File: config.mk
export PLATFORM = ihp-sg13g2
export DESIGN_NAME = encoder_8b10b_lanes
export DESIGN_NICKNAME = d
export VERILOG_FILES = /design/src/rtl/encoder_8b10b_lanes_pkg.sv /design/src/rtl/encoder_8b10b_lanes_sym.sv /design/src/rtl/encoder_8b10b_lanes.sv
export SDC_FILE = /design/constraint.sdc
export NUM_CORES = 1
export LEC_CHECK = 0
export ABC_CLOCK_PERIOD_IN_PS = 1800
export BUFFER_PORTS_ARGS = -buffer_cell sg13g2_buf_4
export CAP_MARGIN = 20
export CORE_UTILIZATION = 60
export DETAILED_ROUTE_END_ITERATION = 12
export PLACE_DENSITY = 0.82
export SYNTH_ARGS = -nofsm -noshare
export SYNTH_HDL_FRONTEND = slang
export SYNTH_SLANG_ARGS = --single-unit
File: constraint.sdc
create_clock -name i_clk -period 1.8 [get_ports i_clk]
set_input_delay 0.09 -clock i_clk [delete_from_list [all_inputs] [get_ports i_clk]]
set_output_delay 0.09 -clock i_clk [all_outputs]
set_load 0.01 [all_outputs]
File: src/rtl/encoder_8b10b_lanes_pkg.sv
// encoder_8b10b_lanes_pkg: shared 8b/10b code tables, running-disparity encoding and K-code helpers
// Exports: RD_NEG/RD_POS, 6b/4b RD- code tables, K28 6b/4b blocks, alternate-7 block, is_legal_k().
package encoder_8b10b_lanes_pkg;
    localparam logic RD_NEG = 1'b0;
    localparam logic RD_POS = 1'b1;
    localparam logic [4:0] K28_X = 5'd28;
    localparam logic [5:0] K28_6B_RDN = 6'b001111;
    localparam logic [5:0] D7_6B_RDN = 6'b111000;
    localparam logic [3:0] X3_4B_RDN = 4'b1100;
    localparam logic [3:0] A7_4B_RDN = 4'b0111;
    // abcdei emitted from RD-; the RD+ form is the complement for unbalanced codes and D.7
    localparam logic [5:0] CODE6_RDN [32] = '{
        6'b100111, 6'b011101, 6'b101101, 6'b110001, 6'b110101, 6'b101001, 6'b011001, 6'b111000,
        6'b111001, 6'b100101, 6'b010101, 6'b110100, 6'b001101, 6'b101100, 6'b011100, 6'b010111,
        6'b011011, 6'b100011, 6'b010011, 6'b110010, 6'b001011, 6'b101010, 6'b011010, 6'b111010,
        6'b110011, 6'b100110, 6'b010110, 6'b110110, 6'b001110, 6'b101110, 6'b011110, 6'b101011
    };
    // fghj emitted when the 6b block leaves RD-; complemented for unbalanced codes and D.x.3
    localparam logic [3:0] CODE4_RDN [8] = '{
        4'b1011, 4'b1001, 4'b0101, 4'b1100, 4'b1101, 4'b1010, 4'b0110, 4'b1110
    };
    // K28 fghj when the 6b block leaves RD-; every K28 4b block flips with RD, balanced or not
    localparam logic [3:0] K28_4B_RDN [8] = '{
        4'b1011, 4'b0110, 4'b1010, 4'b1100, 4'b1101, 4'b0101, 4'b1001, 4'b0111
    };
    function automatic logic is_legal_k(input logic [7:0] b);
        return b[4:0] == K28_X || (b[7:5] == 3'd7 &&
            (b[4:0] == 5'd23 || b[4:0] == 5'd27 || b[4:0] == 5'd29 || b[4:0] == 5'd30));
    endfunction
endpackage

File: src/rtl/encoder_8b10b_lanes_sym.sv
// encoder_8b10b_lanes_sym: combinational single-symbol 8b/10b encoder with disparity in/out
// Ports: i_byte (HGFEDCBA), i_k (control flag), i_rd (RD before symbol),
//        o_sym (abcdeifghj), o_rd (RD after symbol), o_k_err (illegal K, encoded as data).
module encoder_8b10b_lanes_sym
    import encoder_8b10b_lanes_pkg::*;
(
    input  logic [7:0] i_byte,
    input  logic       i_k,
    input  logic       i_rd,
    output logic [9:0] o_sym,
    output logic       o_rd,
    output logic       o_k_err
);
    logic [4:0] w_x;
    logic [2:0] w_y;
    logic       w_k_ok;
    logic       w_k28;
    logic       w_a7;
    logic       w_rd6;
    logic       w_flip6;
    logic       w_flip4;
    logic [5:0] w_c6;
    logic [3:0] w_c4;
    assign w_x     = i_byte[4:0];
    assign w_y     = i_byte[7:5];
    assign w_k_ok  = i_k && is_legal_k(i_byte);
    assign w_k28   = w_k_ok && w_x == K28_X;
    assign w_c6    = w_k28 ? K28_6B_RDN : CODE6_RDN[w_x];
    assign w_flip6 = i_rd == RD_POS && ($countones(w_c6) != 3 || w_c6 == D7_6B_RDN);
    assign w_rd6   = $countones(w_c6) == 3 ? i_rd : ~i_rd;
    // A7 avoids a run of five equal bits across the 6b/4b boundary; legal Kx.7 always uses it
    assign w_a7    = w_y == 3'd7 && (w_k_ok ||
                     (w_rd6 == RD_NEG && (w_x == 5'd17 || w_x == 5'd18 || w_x == 5'd20)) ||
                     (w_rd6 == RD_POS && (w_x == 5'd11 || w_x == 5'd13 || w_x == 5'd14)));
    assign w_c4    = w_k28 ? K28_4B_RDN[w_y] : w_a7 ? A7_4B_RDN : CODE4_RDN[w_y];
    assign w_flip4 = w_rd6 == RD_POS && (w_k28 || $countones(w_c4) != 2 || w_c4 == X3_4B_RDN);
    assign o_rd    = $countones(w_c4) == 2 ? w_rd6 : ~w_rd6;
    assign o_sym   = {w_flip6 ? ~w_c6 : w_c6, w_flip4 ? ~w_c4 : w_c4};
    assign o_k_err = i_k && !w_k_ok;
endmodule

File: src/rtl/encoder_8b10b_lanes.sv
// encoder_8b10b_lanes: registered multi-lane 8b/10b encoder with chained running disparity
// Ports: i_clk, i_reset (sync, active high); input side i_in_valid/o_in_ready, i_in_8b, i_data_k;
//        output side o_out_valid/i_out_ready, o_out_10b, o_code_err, o_rd_out (RD after last lane).
module encoder_8b10b_lanes
    import encoder_8b10b_lanes_pkg::*;
#(
    parameter int LANES = 1
) (
    input  logic                  i_clk,
    input  logic                  i_reset,
    input  logic                  i_in_valid,
    output logic                  o_in_ready,
    input  logic [8*LANES-1:0]    i_in_8b,
    input  logic [LANES-1:0]      i_data_k,
    output logic                  o_out_valid,
    input  logic                  i_out_ready,
    output logic [10*LANES-1:0]   o_out_10b,
    output logic [LANES-1:0]      o_code_err,
    output logic                  o_rd_out
);
    logic [LANES:0]        w_rd;
    logic [10*LANES-1:0]   w_sym;
    logic [LANES-1:0]      w_err;
    logic                  w_accept;
    logic                  r_valid;
    logic                  r_rd;
    logic [10*LANES-1:0]   r_sym;
    logic [LANES-1:0]      r_err;
    assign w_rd[0] = r_rd;
    for (genvar g = 0; g < LANES; g++) begin : g_lane
        encoder_8b10b_lanes_sym u_sym (
            .i_byte  (i_in_8b[8*g +: 8]),
            .i_k     (i_data_k[g]),
            .i_rd    (w_rd[g]),
            .o_sym   (w_sym[10*g +: 10]),
            .o_rd    (w_rd[g+1]),
            .o_k_err (w_err[g])
        );
    end
    assign o_in_ready = !r_valid || i_out_ready;
    assign w_accept   = i_in_valid && o_in_ready;
    // The RD register only advances with an accepted word, so it is also the RD of the held output
    always_ff @(posedge i_clk) begin
        if (i_reset) begin
            r_valid <= 1'b0;
            r_sym   <= '0;
            r_err   <= '0;
            r_rd    <= RD_NEG;
        end else if (w_accept) begin
            r_valid <= 1'b1;
            r_sym   <= w_sym;
            r_err   <= w_err;
            r_rd    <= w_rd[LANES];
        end else if (i_out_ready) begin
            r_valid <= 1'b0;
        end
    end
    assign o_out_valid = r_valid;
    assign o_out_10b   = r_sym;
    assign o_code_err  = r_err;
    assign o_rd_out    = r_rd;
endmodule

==> run metrics, run 1 <==
PD cells about 260 mW/mm²; routed len/inst between 20 and 25 µm; WP buf/inv 2; GPL Wtd Cong 0.482; total grt overflow 0; H-Tree Depth 1; Synth top cells by count 23 x a21oi_1, 22 x o21ai_1, 13 x dfrbpq_1, 13 x nor2_1, 12 x nand2_1; worst min-delay path category primary input to register; post-CTS sizing 0; Fmax achieved 724 MHz; # DRC 0; Area Growth Syn to Fin 19.7%; Ys Warns 1; Filler Cells Inserted ~170; Die X between 90 and 100 µm; Post-CTS Repair Setup Buffers 0; full die area between 0.009 and 0.01 mm²; max_cap viols 0; top post-synthesis cells by area dfrbpq_1 27%, a21oi_1 8.8%, o21ai_1 8.4%, mux2_1 4.6%, nor2_1 4.0%; CTS Root Cell buf_2; placed inst area approximately 0.0028 mm²; hold endpoint o_out_10b[0]; dominant synthesized flop cell dfrbpq_1; worst path cell trace buf_4 > buf_1 > or2_2 > a21oi_2 > nor4_2 > xnor2_1 > o21ai_1 > and3_1 > nor4_2; post-synthesis cell area about 0.0024 mm²; r2r startpoint o_out_valid; syn_area_per_cell around 13 µm²; final setup vio count 0; Crit. End Element register; # Taps 0; CP top delay family simple AND/OR/NAND/NOR gates; Setup WS post-layout 419 ps; CTS Buffer Depth 2; final WL 4600 µm; CTS Hold Bufs 0; FF+latch area around 640 µm²; hold path startpoint i_reset; post-route clock period utilization about three quarters; nature of the critical path startpoint primary input; Crit Path Class primary input to register; Reg2Reg Capture Point o_out_10b[7]; Fin. Hold Viols 0; Reg2Reg Depth 6; vias per cell 6.18; max-fanout violation count 0; Max stage delay on crit path approximately 250 ps; first-pass GRT wire length around 8000 µm; Final min period approximately 1400 ps; fraction of layout cells with a size suffix above 1 between 10% and 20%; Yosys top cell by area dfrbpq_1; Starting Density between 60% and 70%; Top Ports 27; flops & latches, synth 13; via count between 1000 and 1500; required time worst endpoint roughly 1800 ps; hpwl dp around 3800 µm; worst skew pair latency about 170 ps; vias in the first global route ~1400; VDD IR max 0.875 mV; post-synth top area share between 20% and 30%; Critical-path top delay cell xnor2_1; register clock-pin slew on the reported worst setup and hold paths 70 ps; Hold Path Cell Cnt 2; CTS tree built; antenna violations before repair 0; most common cell in the netlist a21oi_1; multi-input gate area in the final layout 0.00152 mm²; largest net degree at the start of global routing 9; CTS sink cnt 13; Worst-Margin Slew about 270 ps; Final ANT Viol Nets 0; Syn Inst Count between 150 and 200; Die H 97.9 µm; Design Area, Final approximately 0.0028 mm²; Yosys cell types 32; unrepaired setup endpoints after global routing false; Slew Limit Fails 0; Crit path depth 9; antenna cells 0; CP arrival between 1000 and 1500 ps; worst slack, placed about 250 ps; DR iter-0 viols approximately 110; leakage 76.5 nW; reg-to-reg slack, setup about 680 ps; run status finished clean; drt first pass iters 4; Most Frequent Cell on Critical Path nor4_2; TNS Setup 0 ps; Seq/Total Area, Yosys a little over a quarter; total CTS buffers 3; All-Layer GR Usage 7.11%; FP Rows 16; Critical Path Fanout Max 7; Core Region approximately 0.0038 mm²; relative slew slack between 80% and 90%; # nets final about 240; Setup Skew 2.29 ps; I/O Buffers 26
how the worst max path moves through the flow:
stage	from	slack, ps	endpoint
floorplan	i_in_8b[4]	560	o_out_10b[1]
global placement	i_in_8b[3]	340	o_out_10b[1]
detailed placement	i_in_8b[3]	250	o_out_10b[1]
CTS	i_in_8b[3]	420	o_out_10b[1]
global route	i_in_8b[3]	250	o_out_10b[0]
finish	i_in_8b[3]	420	o_out_10b[0]
cell families after synthesis:
logic type             count (synthesis)  share of synthesized area [%]
AND/OR/NAND/NOR                       74                           30.6
AO/OA/AOI/OAI                         55                           22.8
buffers and inverters                 22                           8.71
flip-flops                            13                           26.8
XOR/XNOR                              10                           6.11
multiplexers                           6                           4.58
other                                  1                          0.306
stage by stage:
stage	cells	hold WS, ps	power (mW)	utilization, %
floorplan	193	193	0.586	-
global placement	223	238	0.658	74.5
detailed placement	223	248	0.664	74.5
CTS	227	58.6	0.752	75.3
global route	227	49.1	0.788	75.3
finish	227	62.6	0.749	75.3
power breakdown:
part,internal [mW],switching (mW)
clock network,0.0352,0.0570
registers,0.422,0.0135
logic,0.108,0.114
sequential cells by signal, summed over array words and instances, names as in the netlist:
| signal | count |
|---|---|
| o_rd_out | 1 |
| o_out_10b | 10 |
| o_code_err | 1 |
| o_out_valid | 1 |
layer usage:
layer / track usage [%] / vias up / wire (µm)
Metal3: 10.4 / 52 / 1990
Metal1: - / 734 / -
Metal2: 18.4 / 616 / 2370
Metal4: 0.786 / 0 / 240
Metal5: 0 / - / 0
area by class of cell:
| cell class | count | share of cell area [%] |
|---|---|---|
| Sequential cell | 13 | 22.4 |
| Clock buffer | 3 | 0.957 |
| Timing Repair Buffer | 45 | 18.2 |
| Inverter | 7 | 1.34 |
| Tie cell | 13 | 3.32 |
| Clock inverter | 1 | 0.191 |
| Multi-Input combinational cell | 145 | 53.6 |
cell usage in the layout (no fill, tap or decap), types with 5 or more instances in the layout:
cell	synthesis	routed
nand2_1	12	12
and2_1	5	5
buf_1	7	18
nand3_1	7	7
nor2_1	13	13
xnor2_1	5	5
buf_4	3	26
a21oi_1	23	23
dfrbpq_1	13	13
o21ai_1	22	22
xor2_1	5	5
mux2_1	6	6
tiehi	1	13
inv_1	7	8
Note: power is estimated with default switching activity, not from simulation.
==> run 2, diff against run 1 <==
- ABC_AREA: unset -> 1
- ABC_CLOCK_PERIOD_IN_PS: 1800 -> 1100
- CORE_UTILIZATION: 60 -> 52
- PLACE_DENSITY: 0.82 -> 0.74
- clock period: 1.8 -> 1.1 ns (I/O delays scaled with it)
==> run 2 against run 1 <==
The run now ends with negative setup slack unresolved. Register-to-register slack got worse by 650 ps. Largest power group unchanged. Critical path depth rose by 7. Clock skew fell by 2.1 ps.
==> run metrics, run 2 <==
post-synth top area share approximately a quarter; Critical-path top delay cell a21o_2; antenna violations before repair 0; GPL Wtd Cong approximately 0.49; Die X around 100 µm; # nets final about 350; post-route clock period utilization 135%; Metal3 WL post-DR about 2400 µm; Yosys top cell by area dfrbpq_1; flops & latches, synth 13; All-Layer GR Usage ~8%; wl on Metal2 3160 µm; Top Ports 27; Crit Path Class primary input to register; relative slew slack roughly 94%; Hold Path Cell Cnt 3; Switch Pwr approximately 0.43 mW; Sw Share about 29%; top post-synthesis cells by area dfrbpq_1 26%, nand2_1 16%, nand3_1 7.7%, nor2_1 7.0%, xnor2_1 7.0%; Fmax achieved slightly below 700 MHz; CTS sink cnt 13; worst slack, placed -598 ps; sequential share of power a little under half; Max stage delay on crit path 180 ps; Most Frequent Cell on Critical Path nand3_1; Synth top cells by count 55 x nand2_1, 24 x nor2_1, 21 x nand3_1, 19 x a21oi_1, 19 x inv_1; post-synthesis cell area between 0.002 and 0.0025 mm²; run status finished, violations left; Final Core Density a little over four fifths; required time worst endpoint between 1000 and 1500 ps; syn_area_per_cell about 11 µm²; most common cell in the netlist nand2_1; final WL around 5900 µm; placed inst area roughly 0.0032 mm²; hold path startpoint i_in_valid; Syn Inst Count 221; fraction of layout cells with a size suffix above 1 26.6%; max-fanout violation count 0; max reg flops 10; Die H 104 µm; total CTS buffers 3; r2r startpoint o_rd_out; Ys Warns 1; full die area between 0.01 and 0.015 mm²; worst min-delay path category primary input to register; leakage between 70 and 80 nW; # Taps 0; final setup vio count 11; Tot Pwr approximately 1.5 mW; CP arrival ~1500 ps; vias per cell 5.36; CTS Buffer Depth 2; PD cells ~410 mW/mm²; commonest cells after routing, fill and taps aside 63 x buf_1, 42 x nand2_1, 24 x buf_4; Worst-Margin Slew about 150 ps; first-pass GRT wire length between 9000 and 10000 µm; dominant synthesized flop cell dfrbpq_1; Starting Density 56.1%; FP Rows 17; total grt overflow 0; I/O Buffers 26; TNS Setup -3460 ps; routed len/inst approximately 18 µm; FF+latch area 637 µm²; Core Region between 0.004 and 0.005 mm²; Setup crit start i_in_8b[2]; routed wl Metal4 ~290 µm; Comb pwr share between 40 and 50%; Reg2Reg Depth 7; DR iter-0 viols 98; hpwl dp approximately 4300 µm; worst skew pair latency between 150 and 200 ps; Filler Cells Inserted 185; vias in the first global route between 1500 and 2000; max_cap viols 0; VDD IR max between 3 and 4 mV; Yosys cell types 24; H-Tree Depth 1; multi-input gate area in the final layout 0.00167 mm²; Area Growth Syn to Fin 49.6%; drt first pass iters 4; Design Area, Final 0.00370 mm²; Hold Slack between 70 and 80 ps; Final min period between 1000 and 1500 ps; largest net degree at the start of global routing 9; Slew Limit Fails 0; commonest non-fill, non-tap cell in the layout buf_1; CTS Root Cell buf_2; Setup Skew around 0.18 ps; Inst Count DP 302; Int Pwr about 1.1 mW; violated checks negative setup slack; Clk pwr share approximately a tenth; # DRC 0; Fin. Hold Viols 0; via count approximately 1800; antenna cells 0; Critical Path Fanout Max 6; worst path cell trace buf_16 > buf_8 > nand2_2 > buf_2 > nand3b_1 > nand3_1 > nand3_1 > buf_4 > xor2_1 > nand2_1 > nand3_1 > nand2_2 > inv_2 > a21o_2 > xor2_1 > a21oi_1; non-filler cells, final about 330; Seq/Total Area, Yosys roughly a quarter; CTS tree built; Final ANT Viol Nets 0; nature of the critical path startpoint primary input; Crit. End Element register; unrepaired setup endpoints after global routing true; register clock-pin slew on the reported worst setup and hold paths roughly 70 ps; Setup WS post-layout -381 ps
[run 2: cell count changes after synthesis, moves of 5 or more]
cell / delta
and2_1: -5
inv_1: +12
mux2_1: -6
nand2_1: +43
nand2_2: +10
nand3_1: +14
nor2_1: +11
o21ai_1: -5
xnor2_1: +7
[run 2: worst max-delay path, delay by kind of cell]
kind / cells / cell delay [ps]
AO/OA/AOI/OAI: 2 / 270
XOR/XNOR: 2 / 240
buffers and inverters: 5 / 360
AND/OR/NAND/NOR: 7 / 600
[run 2: final timing paths]
path         slack, ps      endpoint
max               -380  o_out_10b[2]
min                 70   o_out_valid
min reg2reg        350  o_out_10b[9]
max reg2reg         30  o_out_10b[2]
[run 2: layer usage]
| layer | track usage, % | part of all wire (%) | up-vias |
|---|---|---|---|
| Metal1 | - | - | 931 |
| Metal2 | 21.5 | 54 | 796 |
| Metal3 | 10.9 | 41 | 61 |
| Metal4 | 0.541 | 5.0 | 2 |
| Metal5 | 0 | 0 | - |
[run 2: power by group through the flow]
| stage | Sequential [mW] | Clock (mW) | Combinational (mW) |
|---|---|---|---|
| floorplan | 0.733 | 0 | 0.344 |
| global placement | 0.726 | 0 | 0.485 |
| detailed placement | 0.729 | 0 | 0.506 |
| CTS | 0.717 | 0.148 | 0.596 |
| global route | 0.718 | 0.171 | 0.709 |
| finish | 0.716 | 0.145 | 0.638 |
[run 2: cell families (layout without fill, tap and decap cells)]
family          after synthesis  after routing  share of synthesized area (%)
compound gates               39             39                           14.8
xor+xnor                     14             14                           8.22
buf+inv                      29            130                           9.24
flops                        13             13                           25.8
other cells                   1             13                          0.293
simple gates                125            125                           41.7
[run 2: layout make-up]
type | instances | share of cell area [%]
Sequential cell | 13 | 17.2
Clock buffer | 3 | 0.736
Multi-Input combinational cell | 178 | 45.2
Clock inverter | 1 | 0.147
Timing Repair Buffer | 104 | 30.3
Inverter | 22 | 3.92
Tie cell | 13 | 2.55
[run 2: timing repair]
item	4_1_cts	5_1_grt
endpoints found under the setup margin	11	12
gates cloned	0	0
pin swaps	24	19
resized for setup	27	10
hold buffers	0	1
hold endpoints to repair	0	1
setup buffers	31	6
==> run 3, diff against run 2 <==
- PLACE_DENSITY: 0.74 -> 0.85
==> run 3 against run 2 <==
The run still ends with negative setup slack unresolved. Design area is 1.3% higher. Sequential share of layout area is 0.22 points lower. Count of clock-buffer cells in the layout stayed put. Critical endpoint unchanged. Largest cell class unchanged. Largest power group unchanged.
==> run metrics, run 3 (synthesis gave the netlist of run 2 again) <==
worst skew pair latency between 150 and 200 ps; DR iter-0 viols between 200 and 300; nature of the critical path startpoint primary input; worst min-delay path category primary input to register; Filler Cells Inserted between 150 and 200; GPL Wtd Cong around 0.45; Final Core Density a little over four fifths; Setup WS post-layout -618 ps; Switch Pwr roughly 0.52 mW; # DRC 0; Int Pwr around 1.1 mW; CTS sink cnt 13; Fin. Hold Viols 0; CTS Root Cell buf_2; CP arrival 1780 ps; full die area 0.0108 mm²; PD cells 423 mW/mm²; Setup Skew 12.8 ps; I/O Buffers 26; sequential share of power around 45%; CTS tree built; Die H between 100 and 150 µm; post-route clock period utilization 156%; hpwl dp 4090 µm; wl on Metal2 between 3000 and 4000 µm; Slew Limit Fails 0; max-fanout violation count 0; H-Tree Depth 1; Clk pwr share 10.3%; Worst-Margin Slew ~230 ps; register clock-pin slew on the reported worst setup and hold paths around 90 ps; Top Ports 27; antenna cells 0; Crit Path Class primary input to register; routed len/inst 24.9 µm; required time worst endpoint between 1000 and 1500 ps; max_cap viols 0; first-pass GRT wire length about 11000 µm; vias per cell between 6 and 7; Sw Share around a third; Fmax achieved roughly 580 MHz; Die X slightly above 100 µm; max reg flops 10; Critical Path Fanout Max 6; Core Region approximately 0.0044 mm²; run status finished, violations left; Comb pwr share 44.3%; non-filler cells, final between 300 and 400; total CTS buffers 3; CTS Buffer Depth 2; final setup vio count 11; Inst Count DP ~300; via count just over 2000; largest net degree at the start of global routing 9; violated checks negative setup slack; Crit. End Element register; fraction of layout cells with a size suffix above 1 between 20% and 30%; All-Layer GR Usage a little under a tenth; Final min period about 1700 ps; leakage between 70 and 80 nW; # nets final between 300 and 400; relative slew slack ~91%; total grt overflow 0; vias in the first global route roughly 1800; Starting Density a little under three fifths; drt first pass iters 4; FP Rows 17; Area Growth Syn to Fin 51.5%; TNS Setup -5660 ps; # Taps 0; unrepaired setup endpoints after global routing true; Metal3 WL post-DR between 3000 and 4000 µm; final WL approximately 8500 µm; Final ANT Viol Nets 0; VDD IR max roughly 2.7 mV; antenna violations before repair 0; commonest cells after routing, fill and taps aside 79 x buf_1, 43 x nand2_1, 24 x buf_4; commonest non-fill, non-tap cell in the layout buf_1; routed wl Metal4 around 1600 µm
==> run 3: changes by cell type in the layout (fill, tap and decap cells not counted), sizes merged <==
cell / previous run / this run
buf: 106 / 115
==> run 3: critical path, stage by stage <==
cell,delay [ps]
buf_4,90
buf_1,100
nand2_2,80
nor2_1,90
nor2_1,80
nand2_2,40
nand2_2,80
xnor2_1,170
xnor2_1,170
nand2_1,80
nand3_1,130
buf_2,110
nand2_2,50
inv_2,40
a21o_2,190
xor2_1,140
a21oi_1,90
==> run 3: metrics by stage <==
| stage | area (µm²) | hold WS, ps | setup slack (ps) | power, mW |
|---|---|---|---|---|
| 5_1_grt | 3750 | 30.6 | -716 | 1.65 |
| 4_1_cts | 3660 | 55.9 | -282 | 1.46 |
| 3_5_place_dp | 3240 | 187 | -587 | 1.23 |
| 6_report | 3750 | 50.0 | -618 | 1.59 |
| 3_3_place_gp | 3240 | 186 | -478 | 1.21 |
| 2_1_floorplan | 2620 | 108 | -358 | 1.08 |
==> run 3: power groups by stage <==
stage          Combinational (mW)  Clock (mW)  Sequential [mW]
3_3_place_gp                0.489           0            0.726
3_5_place_dp                0.503           0            0.729
4_1_cts                     0.591       0.153            0.717
6_report                    0.702       0.164            0.720
2_1_floorplan               0.344           0            0.733
5_1_grt                     0.751       0.183            0.720
==> run 3: metal layers <==
metal	vias up	part of all wire (%)	track usage, %
Metal4	0	18	1.71
Metal2	932	45	25.8
Metal5	-	0	0
Metal1	948	-	-
Metal3	199	37	10.8
==> run 3: path summary, 6_finish.rpt <==
path,slack (ps),startpoint,endpoint,cells past startpoint
setup reg to reg,-140,o_rd_out,o_out_10b[2],7
setup / recovery,-620,i_in_8b[3],o_out_10b[2],17
hold reg to reg,360,o_out_10b[9],o_out_10b[9],2
hold / removal,50,i_in_valid,o_out_valid,3
==> run 3: area by class of cell <==
class                   instances  area, µm²  area share, %
multi-input cells             178       1690           45.1
repair buffers                113       1150           30.7
flip-flops and latches         13        637           17.0
inverters                      22        143           3.83
tie cells                      13       94.3           2.52
clock buffers                   3       27.2          0.726
clock inverters                 1       5.44          0.145
==> run 3: repair_timing <==
| action | CTS | global route |
|---|---|---|
| setup endpoints to repair | 11 | 12 |
| gates cloned | 0 | 0 |
| setup buffers | 41 | 6 |
| gates resized for setup | 17 | 17 |
| pin swaps | 21 | 13 |
| hold buffers | 1 | 0 |
| hold endpoints to repair | 1 | 0 |
